This design was run with modified .lib files in place of the original ASAP7 PDK's. Gate delays, capacitances and power were changed (see the excerpt below), so these are not the results of the original ASAP7. The PDK's .lef, .gds and wire RC files are unchanged.

--- config.mk ---
export PLATFORM = asap7
export DESIGN_NAME = mem_port_arbiter
export DESIGN_NICKNAME = d
export VERILOG_FILES = /design/src/rtl/mem_arb_pkg.sv /design/src/rtl/mem_arb_sat_cnt.sv /design/src/rtl/mem_port_arbiter.sv
export SDC_FILE = /design/constraint.sdc
export NUM_CORES = 1
export LEC_CHECK = 0
export BC_NLDM_LIB_FILES = /design/modified/asap7sc7p5t_AO_RVT_FF_nldm_211120.lib /design/modified/asap7sc7p5t_INVBUF_RVT_FF_nldm_220122.lib /design/modified/asap7sc7p5t_OA_RVT_FF_nldm_211120.lib /design/modified/asap7sc7p5t_SIMPLE_RVT_FF_nldm_211120.lib /design/modified/asap7sc7p5t_SEQ_RVT_FF_nldm_220123.lib
export BUFFER_PORTS_ARGS = -buffer_cell BUFx2_ASAP7_75t_R
export CAP_MARGIN = 10
export CORE_AREA = 1 1 12 12.2
export CORNER = BC
export CTS_CLUSTER_DIAMETER = 8
export DETAILED_ROUTE_END_ITERATION = 16
export DIE_AREA = 0 0 13 13.2
export MAX_ROUTING_LAYER = M5
export PLACE_DENSITY = 0.66
export SLEW_MARGIN = 20
export SYNTH_ARGS = -nofsm -noshare
export SYNTH_HDL_FRONTEND = slang
export SYNTH_SLANG_ARGS = --single-unit
export TNS_END_PERCENT = 1
--- constraint.sdc ---
# times in ps, capacitances in fF
create_clock -name clk -period 970 [get_ports clk]
set_input_delay 0 -clock clk [delete_from_list [all_inputs] [get_ports clk]]
set_output_delay 0 -clock clk [all_outputs]
set_load 0.5 [all_outputs]
--- src/rtl/mem_arb_pkg.sv ---
// Shared types and constants for the data-memory port arbiter.
package mem_arb_pkg;

    // Width of each grant statistics counter.
    localparam int unsigned STAT_W = 16;

    // Requester index of each core within the core_* port vectors.
    localparam int unsigned REQ_C0 = 0;
    localparam int unsigned REQ_C1 = 1;

    // Tenure grant counter width and its saturation value.
    localparam int unsigned CNT_W = 4;
    localparam logic [CNT_W-1:0] CNT_MAX = 4'hF;

    // Current owner of the memory port.
    typedef enum logic [1:0] {
        OwnIdle = 2'd0,
        OwnLd   = 2'd1,
        OwnC0   = 2'd2,
        OwnC1   = 2'd3
    } own_e;

    // Owner encoding for a core index.
    function automatic own_e core_own(input logic idx);
        return idx ? OwnC1 : OwnC0;
    endfunction

    // Tenure count increment that sticks at CNT_MAX.
    function automatic logic [CNT_W-1:0] cnt_inc(input logic [CNT_W-1:0] c);
        return (c == CNT_MAX) ? c : c + 1'b1;
    endfunction

endpackage

--- src/rtl/mem_arb_sat_cnt.sv ---
// Saturating event counter with synchronous reset; used for grant statistics.
module mem_arb_sat_cnt
    import mem_arb_pkg::*;
(
    input  logic              clk,
    input  logic              reset,
    input  logic              inc,
    output logic [STAT_W-1:0] count
);

    logic [STAT_W-1:0] count_q;

    // Count enabled events, holding at all-ones once reached.
    always_ff @(posedge clk) begin
        if (reset) begin
            count_q <= '0;
        end else if (inc && (count_q != {STAT_W{1'b1}})) begin
            count_q <= count_q + 1'b1;
        end
    end

    assign count = count_q;

endmodule

--- src/rtl/mem_port_arbiter.sv ---
// Data-memory port arbiter: loader has absolute priority, the two cores share the
// port round-robin with a bounded burst per tenure. Reads return one cycle after grant.
// Optional grant statistics counters are built when MEM_ARB_STATS_EN is defined.
module mem_port_arbiter
    import mem_arb_pkg::*;
#(
    parameter int unsigned AW    = 32,
    parameter int unsigned DW    = 32,
    parameter int unsigned BURST = 4
) (
    input  logic                clk,
    input  logic                reset,
    input  logic                ld_req,
    input  logic [AW-1:0]       ld_addr,
    input  logic [DW-1:0]       ld_wdata,
    output logic                ld_gnt,
    input  logic [1:0]          core_req,
    input  logic [1:0]          core_we,
    input  logic [2*AW-1:0]     core_addr,
    input  logic [2*DW-1:0]     core_wdata,
    output logic [1:0]          core_gnt,
    output logic [1:0]          core_rvalid,
    output logic [DW-1:0]       rdata,
    output logic                mem_en,
    output logic                mem_we,
    output logic [AW-1:0]       mem_addr,
    output logic [DW-1:0]       mem_wdata,
    input  logic [DW-1:0]       mem_rdata,
    output logic [3*STAT_W-1:0] stat_gnt
);

    localparam logic [CNT_W-1:0] BURST_CNT = CNT_W'(BURST);

    own_e             own_q, own_d;
    logic             last_core_q, last_core_d;
    logic [CNT_W-1:0] cnt_q, cnt_d;
    logic [1:0]       rv_q;

    logic own_is_core;
    logic own_idx;
    logic keep;
    logic win_ld;
    logic win_core;
    logic win_idx;

    // The current owner keeps the port unless its burst is spent and the other core waits.
    assign own_is_core = (own_q == OwnC0) || (own_q == OwnC1);
    assign own_idx     = (own_q == OwnC1);
    assign keep        = own_is_core && core_req[own_idx] &&
                         ((cnt_q < BURST_CNT) || !core_req[~own_idx]);

    // Winner selection and next ownership/tenure state.
    always_comb begin
        own_d       = own_q;
        last_core_d = last_core_q;
        cnt_d       = cnt_q;
        win_ld      = 1'b0;
        win_core    = 1'b0;
        win_idx     = 1'b0;
        if (reset) begin
            // No grants while in reset; state is cleared by the register process.
            own_d = OwnIdle;
        end else if (ld_req) begin
            win_ld = 1'b1;
            cnt_d  = '0;
            own_d  = OwnLd;
        end else begin
            if (keep) begin
                win_core = 1'b1;
                win_idx  = own_idx;
            end else if (|core_req) begin
                win_core = 1'b1;
                win_idx  = (&core_req) ? ~last_core_q : core_req[REQ_C1];
            end
            if (win_core) begin
                if (own_q == core_own(win_idx)) begin
                    cnt_d = cnt_inc(cnt_q);
                end else begin
                    cnt_d = CNT_W'(1);
                    own_d = core_own(win_idx);
                end
                last_core_d = win_idx;
            end else begin
                own_d = OwnIdle;
                cnt_d = '0;
            end
        end
    end

    // Memory-side mux and grant strobes; everything is zero without a winner.
    always_comb begin
        ld_gnt    = win_ld;
        core_gnt  = 2'b00;
        mem_en    = win_ld | win_core;
        mem_we    = 1'b0;
        mem_addr  = '0;
        mem_wdata = '0;
        if (win_ld) begin
            mem_we    = 1'b1;
            mem_addr  = ld_addr;
            mem_wdata = ld_wdata;
        end else if (win_core) begin
            core_gnt[win_idx] = 1'b1;
            mem_we            = core_we[win_idx];
            mem_addr          = win_idx ? core_addr[REQ_C1*AW +: AW]
                                        : core_addr[REQ_C0*AW +: AW];
            mem_wdata         = win_idx ? core_wdata[REQ_C1*DW +: DW]
                                        : core_wdata[REQ_C0*DW +: DW];
        end
    end

    // Arbitration state and read-return pipeline register.
    always_ff @(posedge clk) begin
        if (reset) begin
            own_q       <= OwnIdle;
            last_core_q <= 1'b1;
            cnt_q       <= '0;
            rv_q        <= 2'b00;
        end else begin
            own_q       <= own_d;
            last_core_q <= last_core_d;
            cnt_q       <= cnt_d;
            rv_q        <= core_gnt & ~core_we;
        end
    end

    // A read issued just before reset is dropped rather than returned.
    assign core_rvalid = reset ? 2'b00 : rv_q;
    assign rdata       = mem_rdata;

`ifdef MEM_ARB_STATS_EN
    logic [STAT_W-1:0] stat_ld;
    logic [STAT_W-1:0] stat_c0;
    logic [STAT_W-1:0] stat_c1;

    mem_arb_sat_cnt u_stat_ld (
        .clk   (clk),
        .reset (reset),
        .inc   (ld_gnt),
        .count (stat_ld)
    );

    mem_arb_sat_cnt u_stat_c0 (
        .clk   (clk),
        .reset (reset),
        .inc   (core_gnt[REQ_C0]),
        .count (stat_c0)
    );

    mem_arb_sat_cnt u_stat_c1 (
        .clk   (clk),
        .reset (reset),
        .inc   (core_gnt[REQ_C1]),
        .count (stat_c1)
    );

    assign stat_gnt = {stat_ld, stat_c1, stat_c0};
`else
    assign stat_gnt = '0;
`endif

endmodule

--- asap7_excerpts/config.mk ---
# Some lines of asap7/config.mk
# The design's config.mk overrides what is set with ?=.
export DONT_USE_CELLS          = *x1p*_ASAP7* *xp*_ASAP7*
export DONT_USE_CELLS          += SDF* ICG*
export MIN_ROUTING_LAYER       ?= M2
export MIN_CLK_ROUTING_LAYER   ?= M4
export MAX_ROUTING_LAYER       ?= M7
--- asap7_excerpts/tech.lef ---
# Some lines of asap7/lef/asap7_tech_1x_201209.lef
LAYER M1
  TYPE ROUTING ;
  DIRECTION VERTICAL ;
  PITCH 0.036 ;
  WIDTH 0.018 ;
END M1
LAYER M2
  TYPE ROUTING ;
  DIRECTION HORIZONTAL ;
  WIDTH 0.018 ;
  PITCH 0.045 0.036 ;
END M2
LAYER M3
  TYPE ROUTING ;
  DIRECTION VERTICAL ;
  PITCH 0.036 ;
  WIDTH 0.018 ;
END M3
LAYER M4
  TYPE ROUTING ;
  DIRECTION HORIZONTAL ;
  PITCH 0.048 ;
  WIDTH 0.024 ;
END M4
LAYER M5
  TYPE ROUTING ;
  DIRECTION VERTICAL ;
  PITCH 0.048 ;
  WIDTH 0.024 ;
END M5
LAYER M6
  TYPE ROUTING ;
  DIRECTION HORIZONTAL ;
  PITCH 0.064 ;
  WIDTH 0.032 ;
END M6
LAYER M7
  TYPE ROUTING ;
  DIRECTION VERTICAL ;
  PITCH 0.064 ;
  WIDTH 0.032 ;
  TYPE ROUTING ;
  DIRECTION VERTICAL ;
END M7
# Some lines of asap7/lef/asap7sc7p5t_28_R_1x_220121a.lef
SITE asap7sc7p5t
  CLASS CORE ;
  SIZE 0.054 BY 0.270 ;
END asap7sc7p5t
--- asap7_excerpts/setRC.tcl ---
# Some lines of asap7/setRC.tcl
# Resistance in kohm and capacitance in fF, per um of wire. Final timing uses extracted values instead.
set_layer_rc -layer M2 -resistance 4.62311E-02 -capacitance 1.84542E-01
set_layer_rc -layer M3 -resistance 3.63251E-02 -capacitance 1.53955E-01
set_layer_rc -layer M4 -resistance 2.03083E-02 -capacitance 1.89434E-01
set_layer_rc -layer M5 -resistance 1.93005E-02 -capacitance 1.71593E-01
set_layer_rc -layer M6 -resistance 1.18619E-02 -capacitance 1.76146E-01
set_layer_rc -layer M7 -resistance 1.25311E-02 -capacitance 1.47030E-01
set_wire_rc -signal -resistance 3.23151E-02 -capacitance 1.73323E-01
set_wire_rc -clock -resistance 5.13971E-02 -capacitance 1.44549E-01
--- asap7_excerpts/modified/cells.lib ---
/* modified .lib: these are not the original PDK's values */
/* Excerpt of the modified library that the flow read. Cells: for some kinds of gate, the type with
   the most total area after synthesis (run 1). It also covers part of the worst setup path after
   synthesis (run 1). Some of that path's arcs have their delay table, with only the index points
   near the path's slews and loads. The other tables are samples, cut to their first index points.
   Units and nominal conditions, the same in each file, are given once. Other cells, attributes and
   tables are omitted. */
/* /design/modified/asap7sc7p5t_AO_RVT_FF_nldm_211120.lib (modified) */
library (asap7sc7p5t_AO_RVT_FF_nldm_211120) {
  delay_model : table_lookup;
  capacitive_load_unit (1,ff);
  leakage_power_unit : "1pW";
  time_unit : "1ps";
  voltage_unit : "1V";
  nom_voltage : 0.77;
  lu_table_template (delay_template_7x7_x1) {
    variable_1 : input_net_transition;
    variable_2 : total_output_net_capacitance;
  }
  power_lut_template (power_template_7x7_x1) {
    variable_1 : input_transition_time;
    variable_2 : total_output_net_capacitance;
  }
  cell (AO21x1_ASAP7_75t_R) {
    area : 0.08748;
    leakage_power () {
      value : 77.9143;
    }
    pin (Y) {
      direction : output;
      function : "(A1 * A2) + (B)";
      timing () {
        related_pin : "A1";
        timing_sense : positive_unate;
        timing_type : combinational;
        cell_rise (delay_template_7x7_x1) {
          index_1 ("5, 10, 20");
          index_2 ("0.72, 1.44, 2.88");
          values ( \
            "15.8741, 18.8025, 24.0478", \
            "17.0044, 19.9376, 25.1759", \
            "18.8758, 21.8627, 27.1567" \
          );
        }
      }
      internal_power () {
        related_pin : "B";
        when : "(!A1 * !A2)";
        rise_power (power_template_7x7_x1) {
          index_1 ("5, 10, 20");
          index_2 ("0.72, 1.44");
          values ( \
            "0.0884397, 0.0926003", \
            "0.0841932, 0.0876168", \
            "0.0817068, 0.0848102" \
          );
        }
      }
    }
    pin (A1) {
      direction : input;
      capacitance : 0.508407;
      rise_capacitance : 0.508407;
      fall_capacitance : 0.50151;
    }
    pin (A2) {
      direction : input;
      capacitance : 0.520022;
      rise_capacitance : 0.520022;
      fall_capacitance : 0.519881;
    }
    pin (B) {
      direction : input;
      capacitance : 0.52026;
      rise_capacitance : 0.513991;
      fall_capacitance : 0.52026;
    }
  }
}
/* /design/modified/asap7sc7p5t_INVBUF_RVT_FF_nldm_220122.lib (modified) */
library (asap7sc7p5t_INVBUF_RVT_FF_nldm_211120) {
  lu_table_template (delay_template_7x7_x1) {
    variable_1 : input_net_transition;
    variable_2 : total_output_net_capacitance;
  }
  power_lut_template (power_template_7x7_x1) {
    variable_1 : input_transition_time;
    variable_2 : total_output_net_capacitance;
  }
  cell (BUFx2_ASAP7_75t_R) {
    area : 0.0729;
    leakage_power () {
      value : 164.39;
    }
    pin (Y) {
      direction : output;
      function : "A";
      timing () {
        related_pin : "A";
        timing_sense : positive_unate;
        timing_type : combinational;
        cell_rise (delay_template_7x7_x1) {
          index_1 ("5, 10, 20, 40, 80");
          index_2 ("2.88, 5.76");
          values ( \
            "23.0216, 29.2553", \
            "25.3565, 31.594", \
            "29.4883, 35.71", \
            "35.2397, 41.4819", \
            "42.7143, 49.1024" \
          );
        }
      }
      internal_power () {
        related_pin : "A";
        rise_power (power_template_7x7_x1) {
          index_1 ("5, 10, 20");
          index_2 ("1.44, 2.88");
          values ( \
            "0.1104, 0.115439", \
            "0.107096, 0.111483", \
            "0.10429, 0.107355" \
          );
        }
      }
    }
    pin (A) {
      direction : input;
      capacitance : 0.403929;
      rise_capacitance : 0.403929;
      fall_capacitance : 0.403694;
    }
  }
  cell (INVx1_ASAP7_75t_R) {
    area : 0.04374;
    leakage_power () {
      value : 33.2685;
    }
    pin (Y) {
      direction : output;
      function : "!A";
      timing () {
        related_pin : "A";
        timing_sense : negative_unate;
        timing_type : combinational;
        cell_rise (delay_template_7x7_x1) {
          index_1 ("5, 10, 20");
          index_2 ("0.72, 1.44, 2.88");
          values ( \
            "6.17767, 8.52665, 13.1263", \
            "7.93568, 10.5269, 15.1058", \
            "10.4236, 13.8655, 19.2892" \
          );
        }
      }
    }
    pin (A) {
      direction : input;
      capacitance : 0.587996;
      rise_capacitance : 0.587963;
      fall_capacitance : 0.587996;
    }
  }
}
/* /design/modified/asap7sc7p5t_OA_RVT_FF_nldm_211120.lib (modified) */
library (asap7sc7p5t_OA_RVT_FF_nldm_211120) {
  lu_table_template (delay_template_7x7_x1) {
    variable_1 : input_net_transition;
    variable_2 : total_output_net_capacitance;
  }
  cell (OA21x2_ASAP7_75t_R) {
    area : 0.10206;
    leakage_power () {
      value : 120.761;
    }
    pin (Y) {
      direction : output;
      function : "(A1 * B) + (A2 * B)";
    }
    pin (A1) {
      direction : input;
      capacitance : 0.581256;
      rise_capacitance : 0.573513;
      fall_capacitance : 0.581256;
    }
    pin (A2) {
      direction : input;
      capacitance : 0.609581;
      rise_capacitance : 0.609581;
      fall_capacitance : 0.609516;
    }
    pin (B) {
      direction : input;
      capacitance : 0.598142;
      rise_capacitance : 0.598142;
      fall_capacitance : 0.591497;
    }
  }
  cell (OA31x2_ASAP7_75t_R) {
    area : 0.2187;
    pin (Y) {
      direction : output;
      function : "(A1 * B1) + (A2 * B1) + (A3 * B1)";
      timing () {
        related_pin : "A2";
        timing_sense : positive_unate;
        timing_type : combinational;
        cell_rise (delay_template_7x7_x1) {
          index_1 ("20, 40, 80");
          index_2 ("1.44, 2.88");
          values ( \
            "38.8957, 43.337", \
            "47.0019, 51.5245", \
            "58.2002, 62.8592" \
          );
        }
      }
    }
    pin (A1) {
      direction : input;
      capacitance : 0.918247;
      rise_capacitance : 0.901207;
      fall_capacitance : 0.918247;
    }
    pin (A2) {
      direction : input;
      capacitance : 0.922296;
      rise_capacitance : 0.907339;
      fall_capacitance : 0.922296;
    }
    pin (A3) {
      direction : input;
      capacitance : 1.08917;
      rise_capacitance : 1.08917;
      fall_capacitance : 1.08767;
    }
    pin (B1) {
      direction : input;
      capacitance : 0.522794;
      rise_capacitance : 0.522794;
      fall_capacitance : 0.515722;
    }
  }
}
/* /design/modified/asap7sc7p5t_SIMPLE_RVT_FF_nldm_211120.lib (modified) */
library (asap7sc7p5t_SIMPLE_RVT_FF_nldm_250407) {
  lu_table_template (delay_template_7x7) {
    variable_1 : input_net_transition;
    variable_2 : total_output_net_capacitance;
  }
  cell (AND2x2_ASAP7_75t_R) {
    area : 0.08748;
    pin (Y) {
      direction : output;
      function : "(A * B)";
      timing () {
        related_pin : "B";
        timing_sense : positive_unate;
        timing_type : combinational;
        cell_rise (delay_template_7x7) {
          index_1 ("20, 40");
          index_2 ("1.44, 2.88");
          values ( \
            "37.1613, 42.1347", \
            "44.178, 49.2519" \
          );
        }
      }
    }
    pin (A) {
      direction : input;
      capacitance : 0.554216;
      rise_capacitance : 0.554216;
      fall_capacitance : 0.543151;
    }
    pin (B) {
      direction : input;
      capacitance : 0.565471;
      rise_capacitance : 0.564616;
      fall_capacitance : 0.565471;
    }
  }
  cell (AND2x4_ASAP7_75t_R) {
    area : 0.1458;
    pin (Y) {
      direction : output;
      function : "(A * B)";
      timing () {
        related_pin : "B";
        timing_sense : positive_unate;
        timing_type : combinational;
        cell_rise (delay_template_7x7) {
          index_1 ("20, 40, 80");
          index_2 ("2.88, 5.76");
          values ( \
            "35.9882, 40.9767", \
            "42.6568, 47.715", \
            "51.3456, 56.4523" \
          );
        }
      }
    }
    pin (A) {
      direction : input;
      capacitance : 1.10572;
      rise_capacitance : 1.10572;
      fall_capacitance : 1.08357;
    }
    pin (B) {
      direction : input;
      capacitance : 1.06555;
      rise_capacitance : 1.06366;
      fall_capacitance : 1.06555;
    }
  }
  cell (AND3x1_ASAP7_75t_R) {
    area : 0.08748;
    pin (Y) {
      direction : output;
      function : "(A * B * C)";
      timing () {
        related_pin : "C";
        timing_sense : positive_unate;
        timing_type : combinational;
        cell_rise (delay_template_7x7) {
          index_1 ("5, 10, 20");
          index_2 ("0.72, 1.44, 2.88");
          values ( \
            "34.0975, 39.2814, 48.1411", \
            "35.43, 40.6046, 49.4692", \
            "37.8152, 43.0071, 51.8956" \
          );
        }
      }
    }
    pin (A) {
      direction : input;
      capacitance : 0.640256;
      rise_capacitance : 0.639374;
      fall_capacitance : 0.640256;
    }
    pin (B) {
      direction : input;
      capacitance : 0.600198;
      rise_capacitance : 0.600198;
      fall_capacitance : 0.58925;
    }
    pin (C) {
      direction : input;
      capacitance : 0.632509;
      rise_capacitance : 0.632509;
      fall_capacitance : 0.620808;
    }
  }
  cell (AND4x1_ASAP7_75t_R) {
    area : 0.10206;
    cell_leakage_power : 104.66;
    leakage_power () {
      value : 104.66;
    }
    pin (Y) {
      direction : output;
      function : "(A * B * C * D)";
    }
    pin (A) {
      direction : input;
      capacitance : 0.644438;
      rise_capacitance : 0.64326;
      fall_capacitance : 0.644438;
    }
    pin (B) {
      direction : input;
      capacitance : 0.601582;
      rise_capacitance : 0.601582;
      fall_capacitance : 0.59125;
    }
    pin (C) {
      direction : input;
      capacitance : 0.599869;
      rise_capacitance : 0.599869;
      fall_capacitance : 0.588619;
    }
    pin (D) {
      direction : input;
      capacitance : 0.617455;
      rise_capacitance : 0.617455;
      fall_capacitance : 0.605491;
    }
  }
  cell (NAND2x1_ASAP7_75t_R) {
    area : 0.08748;
    cell_leakage_power : 126.329;
    leakage_power () {
      value : 126.329;
    }
    pin (Y) {
      direction : output;
      function : "(!A) + (!B)";
      timing () {
        related_pin : "A";
        timing_sense : negative_unate;
        timing_type : combinational;
        cell_rise (delay_template_7x7) {
          index_1 ("5, 10, 20");
          index_2 ("0.72, 1.44, 2.88");
          values ( \
            "12.0977, 15.2212, 21.2929", \
            "14.6546, 17.7968, 23.9098", \
            "19.1791, 22.9178, 29.2718" \
          );
        }
      }
    }
    pin (A) {
      direction : input;
      capacitance : 1.13293;
      rise_capacitance : 1.13293;
      fall_capacitance : 1.09758;
    }
    pin (B) {
      direction : input;
      capacitance : 1.13458;
      rise_capacitance : 1.13289;
      fall_capacitance : 1.13458;
    }
  }
  cell (NOR2x1_ASAP7_75t_R) {
    area : 0.08748;
    cell_leakage_power : 58.7173;
    leakage_power () {
      value : 58.7173;
    }
    pin (Y) {
      direction : output;
      function : "(!A * !B)";
      timing () {
        related_pin : "A";
        timing_sense : negative_unate;
        timing_type : combinational;
        cell_rise (delay_template_7x7) {
          index_1 ("5, 10, 20");
          index_2 ("0.72, 1.44, 2.88");
          values ( \
            "11.2577, 14.392, 20.5223", \
            "13.2798, 16.5141, 22.6751", \
            "15.8849, 19.7412, 26.587" \
          );
        }
      }
    }
    pin (A) {
      direction : input;
      capacitance : 0.860658;
      rise_capacitance : 0.831673;
      fall_capacitance : 0.860658;
    }
    pin (B) {
      direction : input;
      capacitance : 0.87231;
      rise_capacitance : 0.87231;
      fall_capacitance : 0.870762;
    }
  }
  cell (OR2x2_ASAP7_75t_R) {
    area : 0.08748;
    cell_leakage_power : 126.023;
    leakage_power () {
      value : 126.023;
    }
    pin (Y) {
      direction : output;
      function : "(A) + (B)";
      timing () {
        related_pin : "A";
        timing_sense : positive_unate;
        timing_type : combinational;
        cell_rise (delay_template_7x7) {
          index_1 ("5, 10, 20");
          index_2 ("1.44, 2.88, 5.76");
          values ( \
            "25.8535, 30.1166, 37.6319", \
            "28.6784, 32.9304, 40.4597", \
            "34.0025, 38.2544, 45.7637" \
          );
        }
      }
    }
    pin (A) {
      direction : input;
      capacitance : 0.574119;
      rise_capacitance : 0.561511;
      fall_capacitance : 0.574119;
    }
    pin (B) {
      direction : input;
      capacitance : 0.572042;
      rise_capacitance : 0.572042;
      fall_capacitance : 0.571471;
    }
  }
  cell (TIELOx1_ASAP7_75t_R) {
    area : 0.04374;
    cell_leakage_power : 2.29639;
    leakage_power () {
      value : 2.29639;
    }
    pin (L) {
      direction : output;
      function : "0";
    }
  }
  cell (XNOR2x2_ASAP7_75t_R) {
    area : 0.16038;
    cell_leakage_power : 186.782;
    leakage_power () {
      value : 186.782;
    }
    pin (Y) {
      direction : output;
      function : "(A * B) + (!A * !B)";
      timing () {
        related_pin : "A";
        timing_sense : non_unate;
        timing_type : combinational;
        cell_rise (delay_template_7x7) {
          index_1 ("5, 10, 20");
          index_2 ("1.44, 2.88, 5.76");
          values ( \
            "29.2368, 32.4338, 38.1736", \
            "30.8659, 34.0705, 39.8046", \
            "33.7172, 36.9177, 42.6666" \
          );
        }
      }
    }
    pin (A) {
      direction : input;
      capacitance : 0.844147;
      rise_capacitance : 0.839147;
      fall_capacitance : 0.844147;
    }
    pin (B) {
      direction : input;
      capacitance : 0.791185;
      rise_capacitance : 0.791185;
      fall_capacitance : 0.716209;
    }
  }
}
/* /design/modified/asap7sc7p5t_SEQ_RVT_FF_nldm_220123.lib (modified) */
library (asap7sc7p5t_SEQ_RVT_FF_nldm_220123) {
  lu_table_template (delay_template_7x7) {
    variable_1 : input_net_transition;
    variable_2 : total_output_net_capacitance;
  }
  power_lut_template (passive_power_template_7x1) {
    variable_1 : input_transition_time;
  }
  cell (DFFHQNx1_ASAP7_75t_R) {
    area : 0.2916;
    leakage_power () {
      value : 195.907;
    }
    pin (QN) {
      direction : output;
      function : "IQN";
      timing () {
        related_pin : "CLK";
        timing_sense : non_unate;
        timing_type : rising_edge;
        cell_rise (delay_template_7x7) {
          index_1 ("5, 10, 20");
          index_2 ("2.88, 5.76, 11.52");
          values ( \
            "84.2151, 102.266, 133.863", \
            "87.263, 105.354, 136.978", \
            "92.408, 110.462, 142.057" \
          );
        }
      }
    }
    pin (CLK) {
      direction : input;
      capacitance : 0.443708;
      rise_capacitance : 0.439832;
      fall_capacitance : 0.443708;
      internal_power () {
        when : "(!D * !QN)";
        fall_power (passive_power_template_7x1) {
          index_1 ("5, 10");
          values ( \
            "0.496358, 0.492351" \
          );
        }
      }
    }
    pin (D) {
      direction : input;
      capacitance : 0.528147;
      rise_capacitance : 0.528147;
      fall_capacitance : 0.526368;
    }
    ff (IQN,IQNN) {
      clocked_on : "CLK";
      next_state : "!D";
    }
  }
}
Results with the modified .lib:
Yosys cells after proc, flatten, opt, wreduce, memory -nomap -nowiden
Cells that the tools add are included.
{"block": "totals", "register_bits": 9, "inputBits": 231}
{"block": "op_classes", "addsub": 1, "magnitude_cmp": 5, "eq_ne": 6, "muxes": 40, "bitwise": 8, "reduce_logical": 11}
{"op": "$mux W32", "count": 6}
{"op": "$mux W1", "count": 30}
{"op": "$lt A1 B2 Y1 const B", "count": 3}
{"op": "$mux W2", "count": 3}
{"op": "$not A1 Y1", "count": 5}
{"op": "$add A4 B1 Y4 const B", "count": 1}
{"op": "$eq A2 B2 Y1 const B", "count": 2}
{"op": "$eq A4 B4 Y1 const B", "count": 1}
{"op": "$lt A4 B3 Y1 const B", "count": 1}
{"op": "$reduce_and A2 Y1", "count": 2}
{"op": "$reduce_or A4 Y1", "count": 1}
{"op": "$logic_and A1 B1 Y1", "count": 3}
{"op": "$ne A3 B3 Y1 const B", "count": 1}
{"op": "$reduce_or A3 Y1", "count": 1}
{"op": "$and A2 B2 Y2", "count": 1}
{"op": "$eq A2 B2 Y1", "count": 1}
{"op": "$logic_or A1 B1 Y1", "count": 2}
{"op": "$ne A2 B2 Y1 const B", "count": 1}
{"op": "$not A2 Y2", "count": 1}
{"op": "$reduce_or A2 Y1", "count": 1}
{"op": "$demux W1 S1", "count": 1}
{"op": "$ge A1 B1 Y1 const B", "count": 1}
{"op": "$logic_not A1 Y1", "count": 1}
{"op": "$or A1 B1 Y1", "count": 1}

Depth between registers and ports, before layout
Gate-level depths: netlist (run 1).
{"block": "depth", "word_depth": 19, "ltp_mapped": 8}

Worst setup path after synthesis (run 1)
No wires, ideal clock.
{"block": "synth_path", "path_type": "reg2reg", "from": "register cnt_q[3]", "to": "register rv_q[0]", "setup_ps": 29.2, "arrival_time_ps": 308.1, "t_required_ps": 940.8, "path_slack_ps": 632.7, "path_stages_with_launch": 7, "n_path_buf": 2, "cell_sequence": "DFFHQNx1 AND2x4 AND3x1 OA31x2 BUFx2 BUFx2 AND2x2"}
{"block": "synth_between", "elab_chain_cells": 15, "word_cells_on_any_way": 21}
{"item": "start: declaration", "line": "mem_port_arbiter.sv:36", "source": "logic [CNT_W-1:0] cnt_q, cnt_d;"}
{"item": "start signal: assignment", "line": "mem_port_arbiter.sv:122", "source": "cnt_q <= cnt_d;"}
{"item": "$lt A4 B3 Y1 (*)", "line": "mem_port_arbiter.sv:50", "source": "((cnt_q < BURST_CNT) || !core_req[~own_idx]);"}
{"item": "$logic_or A1 B1 Y1 (*)", "line": "mem_port_arbiter.sv:50"}
{"item": "$logic_and A1 B1 Y1 (*)", "line": "mem_port_arbiter.sv:49", "source": "assign keep = own_is_core && core_req[own_idx] &&"}
{"item": "$mux W1", "line": "mem_port_arbiter.sv:68", "source": "if (keep) begin"}
{"item": "$mux W1", "line": "mem_port_arbiter.sv:63", "source": "end else if (ld_req) begin"}
{"item": "$mux W1", "line": "mem_port_arbiter.sv:60", "source": "if (reset) begin"}
{"item": "$mux W1", "line": "mem_port_arbiter.sv:63"}
{"item": "$mux W1", "line": "mem_port_arbiter.sv:60"}
{"item": "$lt A1 B2 Y1 (not written as such) or $ge A1 B1 Y1 (tied branches)", "line": "mem_port_arbiter.sv:103", "source": "core_gnt[win_idx] = 1'b1;"}
{"item": "$logic_and A1 B1 Y1 (not written as such)", "line": "mem_port_arbiter.sv:103"}
{"item": "$mux W1 (not written as such)", "line": "mem_port_arbiter.sv:103"}
{"item": "$demux W1 S1", "line": "mem_port_arbiter.sv:103"}
{"item": "$mux W2 (*)", "line": "mem_port_arbiter.sv:102", "source": "end else if (win_core) begin"}
{"item": "$mux W2 (*)", "line": "mem_port_arbiter.sv:98", "source": "if (win_ld) begin"}
{"item": "$and A2 B2 Y2 (*)", "line": "mem_port_arbiter.sv:123", "source": "rv_q <= core_gnt & ~core_we;"}
{"item": "end signal: assignment", "line": "mem_port_arbiter.sv:123"}
{"item": "end: declaration", "line": "mem_port_arbiter.sv:37", "source": "logic [1:0] rv_q;"}
Mark *: on every way between the ends. The rest lies on a longest branch, timed or not. The select of a mux whose other input is x is not followed.
A chain may end at the register's enable or synchronous reset.

Final worst setup path (run 1)
{"block": "layout_path", "from": "register cnt_q[3]", "to": "output mem_wdata[28]"}
{"block": "layout_between", "elab_chain_cells": 11, "word_cells_on_any_way": 16}
{"item": "$lt A4 B3 Y1 (*)", "line": "mem_port_arbiter.sv:50"}
{"item": "$logic_or A1 B1 Y1 (*)", "line": "mem_port_arbiter.sv:50"}
{"item": "$logic_and A1 B1 Y1 (*)", "line": "mem_port_arbiter.sv:49"}
{"item": "$mux W1", "line": "mem_port_arbiter.sv:68"}
{"item": "$mux W1", "line": "mem_port_arbiter.sv:63"}
{"item": "$mux W1", "line": "mem_port_arbiter.sv:60"}
{"item": "$mux W1", "line": "mem_port_arbiter.sv:63"}
{"item": "$mux W1", "line": "mem_port_arbiter.sv:60"}
{"item": "$mux W32", "line": "mem_port_arbiter.sv:107", "source": "mem_wdata = win_idx ? core_wdata[REQ_C1*DW +: DW]"}
{"item": "$mux W32 (*)", "line": "mem_port_arbiter.sv:102"}
{"item": "$mux W32 (*)", "line": "mem_port_arbiter.sv:98"}
{"item": "end: declaration", "line": "mem_port_arbiter.sv:27", "source": "output logic [DW-1:0] mem_wdata,"}
Marked as above.

Use of the excerpt's cells after synthesis (run 1)
{"cell_type": "BUFx2", "count": 101, "area_um2": 7.363}
{"cell_type": "AO21x1", "count": 60, "area_um2": 5.249}
{"cell_type": "DFFHQNx1", "count": 9, "area_um2": 2.624}
{"cell_type": "INVx1", "count": 10, "area_um2": 0.437}
{"cell_type": "AND4x1", "count": 4, "area_um2": 0.408}
{"cell_type": "AND3x1", "count": 4, "area_um2": 0.350}
{"cell_type": "NOR2x1", "count": 4, "area_um2": 0.350}
{"cell_type": "OA21x2", "count": 3, "area_um2": 0.306}
{"cell_type": "AND2x2", "count": 3, "area_um2": 0.262}
{"cell_type": "OA31x2", "count": 1, "area_um2": 0.219}
{"cell_type": "OR2x2", "count": 2, "area_um2": 0.175}
{"cell_type": "XNOR2x2", "count": 1, "area_um2": 0.160}
{"cell_type": "AND2x4", "count": 1, "area_um2": 0.146}
{"cell_type": "NAND2x1", "count": 1, "area_um2": 0.087}
{"cell_type": "TIELOx1", "count": 1, "area_um2": 0.044}
{"cell_type": "types not in the excerpt (15)", "count": 86, "area_um2": 10.658}
{"cell_type": "all cells", "count": 291, "area_um2": 28.839}

Slew, load and delay along the worst setup path after synthesis (run 1)
No wires, ideal clock.
{"block": "synth_launch", "path_type": "reg2reg", "launch_clock_arrival_ps": 0.0}
{"cell_type": "DFFHQNx1", "pins": "CLK to QN", "edge_in_out": "rise to rise", "input_transition_ps": 0.0, "load_cap_fF": 4.03, "cell_delay_ps": 88.3, "out_arrival_ps": 88.3}
{"cell_type": "AND2x4", "pins": "B to Y", "edge_in_out": "rise to rise", "input_transition_ps": 64.0, "load_cap_fF": 1.25, "cell_delay_ps": 45.0, "out_arrival_ps": 133.3}
{"cell_type": "AND3x1", "pins": "C to Y", "edge_in_out": "rise to rise", "input_transition_ps": 15.0, "load_cap_fF": 0.91, "cell_delay_ps": 38.0, "out_arrival_ps": 171.3}
{"cell_type": "OA31x2", "pins": "A2 to Y", "edge_in_out": "rise to rise", "input_transition_ps": 21.7, "load_cap_fF": 1.21, "cell_delay_ps": 38.9, "out_arrival_ps": 210.2}
{"cell_type": "BUFx2", "pins": "A to Y", "edge_in_out": "rise to rise", "input_transition_ps": 15.0, "load_cap_fF": 3.78, "cell_delay_ps": 29.4, "out_arrival_ps": 239.5}
{"cell_type": "BUFx2", "pins": "A to Y", "edge_in_out": "rise to rise", "input_transition_ps": 21.9, "load_cap_fF": 4.29, "cell_delay_ps": 33.1, "out_arrival_ps": 272.6}
{"cell_type": "AND2x2", "pins": "B to Y", "edge_in_out": "rise to rise", "input_transition_ps": 24.3, "load_cap_fF": 0.53, "cell_delay_ps": 35.5, "out_arrival_ps": 308.1}
{"block": "synth_capture", "arrival_time_ps": 308.1, "t_required_ps": 940.8, "path_slack_ps": 632.7}

Results with the modified .lib:
==> results of run 1 <==
[layer usage]
layer	part of all wire [%]	track usage, %	wire length [µm]
M2	32	16.9	406
M4	19	5.07	248
M5	10	4.74	134
M7	0	-	0
M3	39	14.3	497
M6	0	-	0
[what timing repair did]
action                                 4_1_cts  5_1_grt
endpoints found under the hold margin        6        0
setup endpoints to repair                    0        0
hold buffers                                11        0
[registers in the layout, summed over array words and instances, names as in the netlist]
register and flops:
own_q 2, last_core_q 1, rv_q 2, cnt_q 4
[report_power, final]
part	switching (mW)	internal (mW)	total, mW
registers	0.000342	0.00984	0.0102
clock network	0.00439	0.00476	0.00915
logic	0.0161	0.0182	0.0343
[worst max-delay path: stages (launching register included)]
cell and delay (ps):
DFFHQNx1 99, AND2x4 47, AND4x1 62, NOR3x2 99
AO32x1 67, AO21x1 22, BUFx2 21
[metrics by stage]
step,total power [mW],instance area (µm²),cells
global route,0.0567,46.7,600
global placement,0.0434,44.9,583
floorplan,0.0302,30.9,338
detailed placement,0.0437,44.9,583
finish,0.0536,46.7,600
CTS,0.0532,46.1,598
[cell type report]
class | count | area, µm²
fillers | 597 | 74.6
well taps | 82 | 2.39
tie cells | 48 | 2.10
clock buffers | 4 | 0.408
flip-flops and latches | 9 | 2.62
multi-input cells | 165 | 17.7
repair buffers | 282 | 21.1
inverters | 10 | 0.437
[cells in the mapped netlist, types with 2 or more instances]
cell type  number  area (µm²)
AND2x2          3       0.262
DFFHQNx1        9        2.62
AND4x1          4       0.408
AND3x1          4       0.350
OR2x2           2       0.175
INVx1          10       0.437
OR3x1           2       0.175
AOI21x1         2       0.233
NOR2x1          4       0.350
AO22x1         32        4.20
AO32x1         32        3.73
AO21x2          6       0.612
BUFx6f          3       0.437
BUFx2         101        7.36
AO21x1         60        5.25
OA21x2          3       0.306
[placed cells by master (no fill, tap or decap), types with 6 or more instances in the layout]
cell        n
AO21x1     60
AO21x2      6
AO32x1     32
BUFx2     280
TIELOx1    48
AO22x1     32
DFFHQNx1    9
INVx1      10
[path summary, 6_finish.rpt]
path	start	end	slack [ps]	cells after the start
max	cnt_q[3]	mem_wdata[28]	487	6
min	mem_rdata[26]	rdata[26]	0.01	0
max reg2reg	cnt_q[3]	rv_q[1]	575	4
min reg2reg	cnt_q[1]	cnt_q[1]	100	2
[kinds of logic (layout without fill, tap and decap cells)]
kind of cell | Yosys count | after routing
buffers and inverters | 116 | 296
AOI/OAI and AO/OA | 140 | 140
other | 1 | 48
xor gates and xnor gates | 1 | 1
and+or+nand+nor | 24 | 24
DFF | 9 | 9
==> run_results.csv, run 1 <==
group,metric,value,unit
cells_and_area,drive_gt1_share,59.1,%
logic_synthesis,synthSimpleGateAreaFrac,8.04,%
die,die-width,13,µm
drt,drt_first_iter_violations,73,
drt,wl_per_cell,2.15,µm
timing,rsz0062_at_grt,"no",
hold_path,hp-class,"in2out",
drt,finalWirelength,1290,µm
die,die_h,13.2,µm
worst_setup_path,cp.arrival,483,ps
timing,setup_viol,0,
placed_design,dpl.hpwl,1070,µm
timing,relSlewSlack,34.5,%
timing,finClkSkew,1.74,ps
timing,fmax,2070,MHz
timing,tightest_slew,209,ps
die,boundaryPins,382,
clock_tree,cts.clk_slew.worst_paths,14,ps
drt,drc,0,
timing,min_period,483,ps
logic_synthesis,yosys_warnings,1,
logic_synthesis,synthAdderAreaFrac,0,%
grt,grt_overflow_total,0,
job,maxCapViolations,0,
placed_design,pre_cts_ws,551,ps
logic_synthesis,synth.cell_area,28.8,µm²
drt,firstDrtPassIters,3,
die,rows,41,
outcome,status,"finished clean",
clock_tree,numCtsBuffers,3,
cells_and_area,nets,750,
power,cellPowerDensity,1150,nW/µm²
logic_synthesis,synth_cell_types,30,
clock_tree,clk_latency,54,ps
power,leakage,39.7,nW
logic_synthesis,netlist_instances,291,
die,dieArea,172,µm²
grt,grt_start_max_net_pins,69,
worst_setup_path,path_class,"reg2out",
grt,grt.total_usage,10.7,%
grt,grt_pass1_vias,3856,
worst_setup_path,worstPathRequired,970,ps
worst_setup_path,startpoint_type,"register",
clock_tree,cts_resized,0,
cells_and_area,syn_to_final_growth,62.0,%
logic_synthesis,async_flop_share,0,%
logic_synthesis,synth_xor_area_share,0.556,%
grt,grt_pass1_wl,1870,µm
timing,slew_violations,0,
die,start_util,23.8,%
placed_design,portBuffers,269,
logic_synthesis,ys.flop_type,"DFFHQNx1",
logic_synthesis,synth_compound_area_share,52.4,%
timing,period_share,49.8,%
cells_and_area,antenna_cells,0,
timing,finalHoldViolCount,0,
clock_tree,cts_root_buf,"BUFx4",
logic_synthesis,synth_seq_area_share,9.10,%
clock_tree,htreeDepth,1,
logic_synthesis,ys_seq_elements,9,
power,vdd_drop_max,368,µV
worst_setup_path,path_max_fanout,68,
clock_tree,cts_tree,"built",
worst_setup_path,endpoint_kind,"output pin",
timing,fin_ws,487,ps
logic_synthesis,syn_area_per_cell,0.0991,µm²
timing,tns,0,ps
drt,via_per_inst,6.53,
placed_design,place_congestion,0.666,
clock_tree,cts_setup_buffers,0,
clock_tree,clock-sinks,9,
logic_synthesis,synth_comb_area_leader,"compound AO/OA/AOI/OAI gates",
drt,ant_nets,0,
timing,holdWs,0.0106,ps
cells_and_area,utilization,38.5,%
die,core_region_area,121,µm²
drt,vias,3916,
clock_tree,clockBufferDepth,2,
No activity file was read; power rests on OpenSTA's default activity.
==> inputs of run 2 (changes only) <==
Settings changed: CORE_AREA 1 1 12 12.2 to 1 1 12.2 12.4, DIE_AREA 0 0 13 13.2 to 0 0 13.2 13.4.
Clock period 970 ps to 420 ps, I/O delays scaled along.
Results with the modified .lib:
==> run 2 against run 1 <==
  * First-iteration DRC count grew 8.2%
  * Combinational power grew 130%
  * Largest power group unchanged
  * Setup slack lost 480 ps
  * Count of clock-buffer cells in the layout is the same
  * Via count shrank 1.2%
  * Critical path depth grew 1
  * Global-route usage grew 0.13 points
  * Flip-flop and latch count is the same
  * Sequential power grew 130%
  * Highest routed layer unchanged
==> run_results.csv, run 2 (synthesized netlist as in run 1, its figures left out) <==
group,metric,value,unit
worst_setup_path,endpoint_kind,"output pin",
clock_tree,numCtsBuffers,3,
clock_tree,clk_latency,53,ps
die,boundaryPins,382,
clock_tree,clock-sinks,9,
timing,finalHoldViolCount,0,
power,vdd_drop_max,738,µV
worst_setup_path,crit_family,"simple AND/OR/NAND/NOR gates",
drt,firstDrtPassIters,4,
die,start_util,23.4,%
timing,tns,0,ps
placed_design,dpl.hpwl,1120,µm
drt,ant_nets,0,
timing,rsz0062_at_grt,"yes",
grt,grt.total_usage,10.8,%
worst_setup_path,worstPathRequired,420,ps
clock_tree,clockBufferDepth,2,
grt,grt_start_max_net_pins,36,
job,maxCapViolations,0,
drt,drc,0,
cells_and_area,multi_input_area,17.7,µm²
drt,via_per_inst,6.36,
worst_setup_path,max_stage_delay,97,ps
clock_tree,cts.clk_slew.worst_paths,15,ps
placed_design,dpl_cell_area,45.4,µm²
cells_and_area,utilization,38.2,%
timing,finClkSkew,1.11,ps
cells_and_area,mostFrequentLayoutCell,"BUFx2",
worst_setup_path,cp.arrival,409,ps
power,power.total,0.122,mW
cells_and_area,largest_register,"cnt_q",
outcome,status,"finished clean",
worst_setup_path,path_class,"reg2out",
worst_setup_path,path_cells,"AND2x4, AND4x1, NOR3x2, BUFx4f, AO32x1, AO21x1, BUFx2",
drt,vias,3869,
placed_design,portBuffers,269,
worst_setup_path,startpoint_type,"register",
worst_setup_path,cp_slowest_cell,"DFFHQNx2",
cells_and_area,drive_gt1_share,59.9,%
worst_setup_path,path_max_fanout,35,
drt,finalWirelength,1310,µm
die,die_h,13.4,µm
power,leakage,40.2,nW
cells_and_area,largest_reg_flops,4,
timing,min_period,409,ps
grt,grt_pass1_vias,3908,
timing,period_share,97.3,%
die,core_region_area,123,µm²
die,die-width,13.2,µm
hold_path,hp-class,"in2out",
cells_and_area,nFillCells,578,
cells_and_area,seq_area,2.64,µm²
drt,wl_per_cell,2.15,µm
grt,grt_pass1_wl,1930,µm
cells_and_area,antenna_cells,0,
placed_design,place_congestion,0.683,
grt,grt_overflow_total,0,
power,cellPowerDensity,2600,nW/µm²
timing,holdWs,0.0105,ps
die,dieArea,177,µm²
timing,tightest_slew,154,ps
die,rows,41,
cells_and_area,layoutNonFillerInstCount,608,
clock_tree,cts_tree,"built",
timing,relSlewSlack,51.9,%
cells_and_area,syn_to_final_growth,63.0,%
cells_and_area,nets,758,
cells_and_area,final_cell_mix,"281 x BUFx2, 60 x AO21x1, 48 x TIELOx1, 32 x AO32x1, 32 x AO22x1",
placed_design,dp_cells,589,
timing,slew_violations,0,
clock_tree,cts_root_buf,"BUFx4",
cells_and_area,fin_area,47.0,µm²
placed_design,pre_cts_ws,57.6,ps
clock_tree,htreeDepth,1,
cells_and_area,reg_top3,"cnt_q x4, own_q x2, rv_q x2",
drt,drt_first_iter_violations,79,
timing,setup_viol,0,
timing,fmax,2450,MHz
timing,fin_ws,11.2,ps
worst_setup_path,cp.buffers_inverters,2,
[run 2: cell types whose count changed in the layout (fill, tap and decap cells not counted)]
cell / change
DFFHQNx1: -1
BUFx3: +7
DFFHQNx2: +1
BUFx2: +1
BUFx16f: -2
BUFx4f: +2
[run 2: final timing paths]
path	cells past startpoint	slack [ps]	startpoint	to
worst min-delay path	0	0.01	mem_rdata[15]	rdata[15]
worst max-delay path	7	11	cnt_q[2]	mem_addr[5]
worst min register to register	2	103	cnt_q[1]	cnt_q[1]
worst max register to register	5	61	cnt_q[2]	cnt_q[1]
[run 2: power by group]
group | switching [mW] | internal (mW) | total [mW]
Clock | 0.00956 | 0.0110 | 0.0206
Combinational | 0.0370 | 0.0412 | 0.0782
Sequential | 0.000792 | 0.0227 | 0.0235
Total | 0.0473 | 0.0749 | 0.122
[run 2: timing repair]
item | CTS | global route
setup buffers | 2 | 1
gates resized for setup | 1 | 2
hold endpoints to repair | 6 | 0
cloned | 0 | 0
hold buffers | 12 | 0
endpoints found under the setup margin | 28 | 37
[run 2: layer usage]
layer  wire length, µm  GRT usage [%]  up-vias
M5                 141           4.78        0
M7                   0              -        -
M4                 192           3.96      207
M2                 466           17.8     1777
M6                   0              -        0
M1                   -              -     1435
M3                 509           14.7      450
[run 2: area by class of cell]
cell class / count / share of cell area (%)
Multi-Input combinational cell: 165 / 37.7
Clock buffer: 4 / 0.868
Inverter: 10 / 0.930
Tie cell: 48 / 4.47
Sequential cell: 9 / 5.61
Tap cell: 82 / 5.09
Timing Repair Buffer: 290 / 45.4
==> inputs of run 3 (changes only) <==
Settings changed: REMOVE_ABC_BUFFERS set to 1, SKIP_LAST_GASP set to 1.
Results with the modified .lib:
==> run 3 against run 2 <==
  * Routed wire length up 9.8%
  * Clock power is 2% lower
  * First-iteration DRC count down 6.3%
  * Design area grew 0.19%
  * The run now ends with negative hold slack, negative setup slack unresolved
  * Critical endpoint is now mem_addr[22]
  * Fmax fell by 5.4%
  * Via count is 0.70% higher
==> run_results.csv, run 3 (synthesized netlist as in run 1, its figures left out) <==
group,metric,value,unit
grt,top_usage_layer,"M2",
grt,use_m3,15.1,%
cells_and_area,drive_gt1_share,59.9,%
clock_tree,clk_latency,53,ps
drt,wl_m4,314,µm
cells_and_area,nets,756,
cells_and_area,fin_area,47.1,µm²
drt,wl_m3,516,µm
worst_setup_path,r2r_slack,71,ps
placed_design,place_congestion,0.734,
clock_tree,clock-sinks,9,
power,cellPowerDensity,2590,nW/µm²
cells_and_area,reg_top3,"cnt_q x4, own_q x2, rv_q x2",
timing,finClkSkew,1.13,ps
drt,vias,3896,
power,vdd_drop_max,762,µV
outcome,violations,"negative hold slack, negative setup slack",
cells_and_area,largest_reg_flops,4,
timing,fin_ws,-12.3,ps
die,start_util,23.4,%
timing,finalHoldViolCount,1,
power,power.total,0.122,mW
clock_tree,clockBufferDepth,2,
grt,grt_pass1_vias,3885,
cells_and_area,mostFrequentLayoutCell,"BUFx2",
cells_and_area,antenna_cells,0,
power,leakage,40.5,nW
clock_tree,cts_tree,"built",
job,maxCapViolations,0,
cells_and_area,largest_register,"cnt_q",
placed_design,portBuffers,269,
drt,finalWirelength,1440,µm
timing,tns,-194,ps
hold_path,hp-class,"in2reg",
die,boundaryPins,382,
die,dieArea,177,µm²
grt,grt_overflow_total,0,
cells_and_area,nFillCells,599,
cells_and_area,final_cell_mix,"280 x BUFx2, 60 x AO21x1, 48 x TIELOx1, 32 x AO32x1, 32 x AO22x1",
worst_setup_path,reg2reg_depth,5,
worst_setup_path,startpoint,"cnt_q[2]",
timing,tightest_slew,123,ps
worst_setup_path,path_class,"reg2out",
drt,ant_nets,0,
worst_setup_path,endpoint,"mem_addr[22]",
timing,min_period,432,ps
timing,setup_viol,26,
cells_and_area,seq_area,2.64,µm²
drt,firstDrtPassIters,4,
grt,grt_start_max_net_pins,69,
hold_path,hp-start,"core_req[0]",
timing,holdWs,-0.828,ps
worst_setup_path,startpoint_type,"register",
timing,period_share,103,%
clock_tree,cts.clk_slew.worst_paths,15,ps
drt,drt_first_iter_violations,74,
cells_and_area,multi_input_area,17.7,µm²
grt,use_m2,19.0,%
timing,relSlewSlack,61.5,%
outcome,status,"complete, but fails checks",
placed_design,pre_cts_ws,59.3,ps
drt,via_per_inst,6.43,
timing,rsz0062_at_grt,"no",
cells_and_area,syn_to_final_growth,63.3,%
grt,grtUsagem4,8.44,%
clock_tree,htreeDepth,1,
worst_setup_path,endpoint_kind,"output pin",
placed_design,dpl_cell_area,45.6,µm²
worst_setup_path,reg2reg_from,"cnt_q[2]",
drt,drc,0,
timing,slew_violations,0,
clock_tree,numCtsBuffers,3,
worst_setup_path,path_max_fanout,68,
timing,fmax,2310,MHz
grt,grt.total_usage,11.9,%
drt,wl_per_cell,2.37,µm
die,die_h,13.4,µm
worst_setup_path,r2r-end,"rv_q[1]",
placed_design,dpl.hpwl,1220,µm
worst_setup_path,cp.arrival,432,ps
die,rows,41,
clock_tree,cts_root_buf,"BUFx4",
die,die-width,13.2,µm
drt,wl_m2,492,µm
die,core_region_area,123,µm²
grt,grt_pass1_wl,2060,µm
worst_setup_path,worstPathRequired,420,ps
run 3: worst min-delay path by stage:
stage / endpoint / cells past startpoint
after CTS: rdata[24] / 0
after global placement: rdata[24] / 0
after detailed placement: rdata[24] / 0
after floorplan: own_q[0] / 1
after global routing: rdata[24] / 0
final: own_q[1] / 3
run 3: metal layers:
layer	vias to the layer above	part of all wire (%)
M1	1431	-
M5	0	7.9
M4	180	22
M7	-	0
M3	495	36
M2	1790	34
M6	0	0
run 3: worst max-delay path, stage by stage, from the launching register on:
cell and delay (ps):
DFFHQNx2 97, AND2x4 37, AND4x2 62, NOR3x2 22, BUFx12f 32, AO32x1 55
AO21x1 22, BUFx2 21
run 3: layout make-up:
cell class / count / area share, %
repair buffers: 288 / 45.4
well taps: 82 / 5.08
multi-input cells: 165 / 37.6
clock buffers: 4 / 0.867
tie cells: 48 / 4.46
inverters: 10 / 0.929
flip-flops and latches: 9 / 5.60
run 3: timing repair:
action | CTS | global route
setup endpoints to repair | 1 | 38
setup buffers | 1 | 1
pin swaps | 0 | 0
resized for setup | 1 | 3
hold buffers | 11 | 0
endpoints found under the hold margin | 6 | 0
run 3: where the power goes:
group          internal (mW)  switching, mW  leakage [nW]
Combinational         0.0415         0.0369          38.0
Sequential            0.0227       0.000793          1.93
Clock                 0.0110        0.00920         0.575
Total                 0.0752         0.0469          40.5
run 3: metrics by stage:
step | util (%) | instances | hold WS [ps]
2_1_floorplan | - | 232 | -12.9
6_report | 38.3 | 606 | -0.828
4_1_cts | 38.1 | 605 | 0.0283
5_1_grt | 38.3 | 606 | 0.0332
3_5_place_dp | 37.0 | 589 | 0.0283
3_3_place_gp | 37.0 | 589 | 0.0283
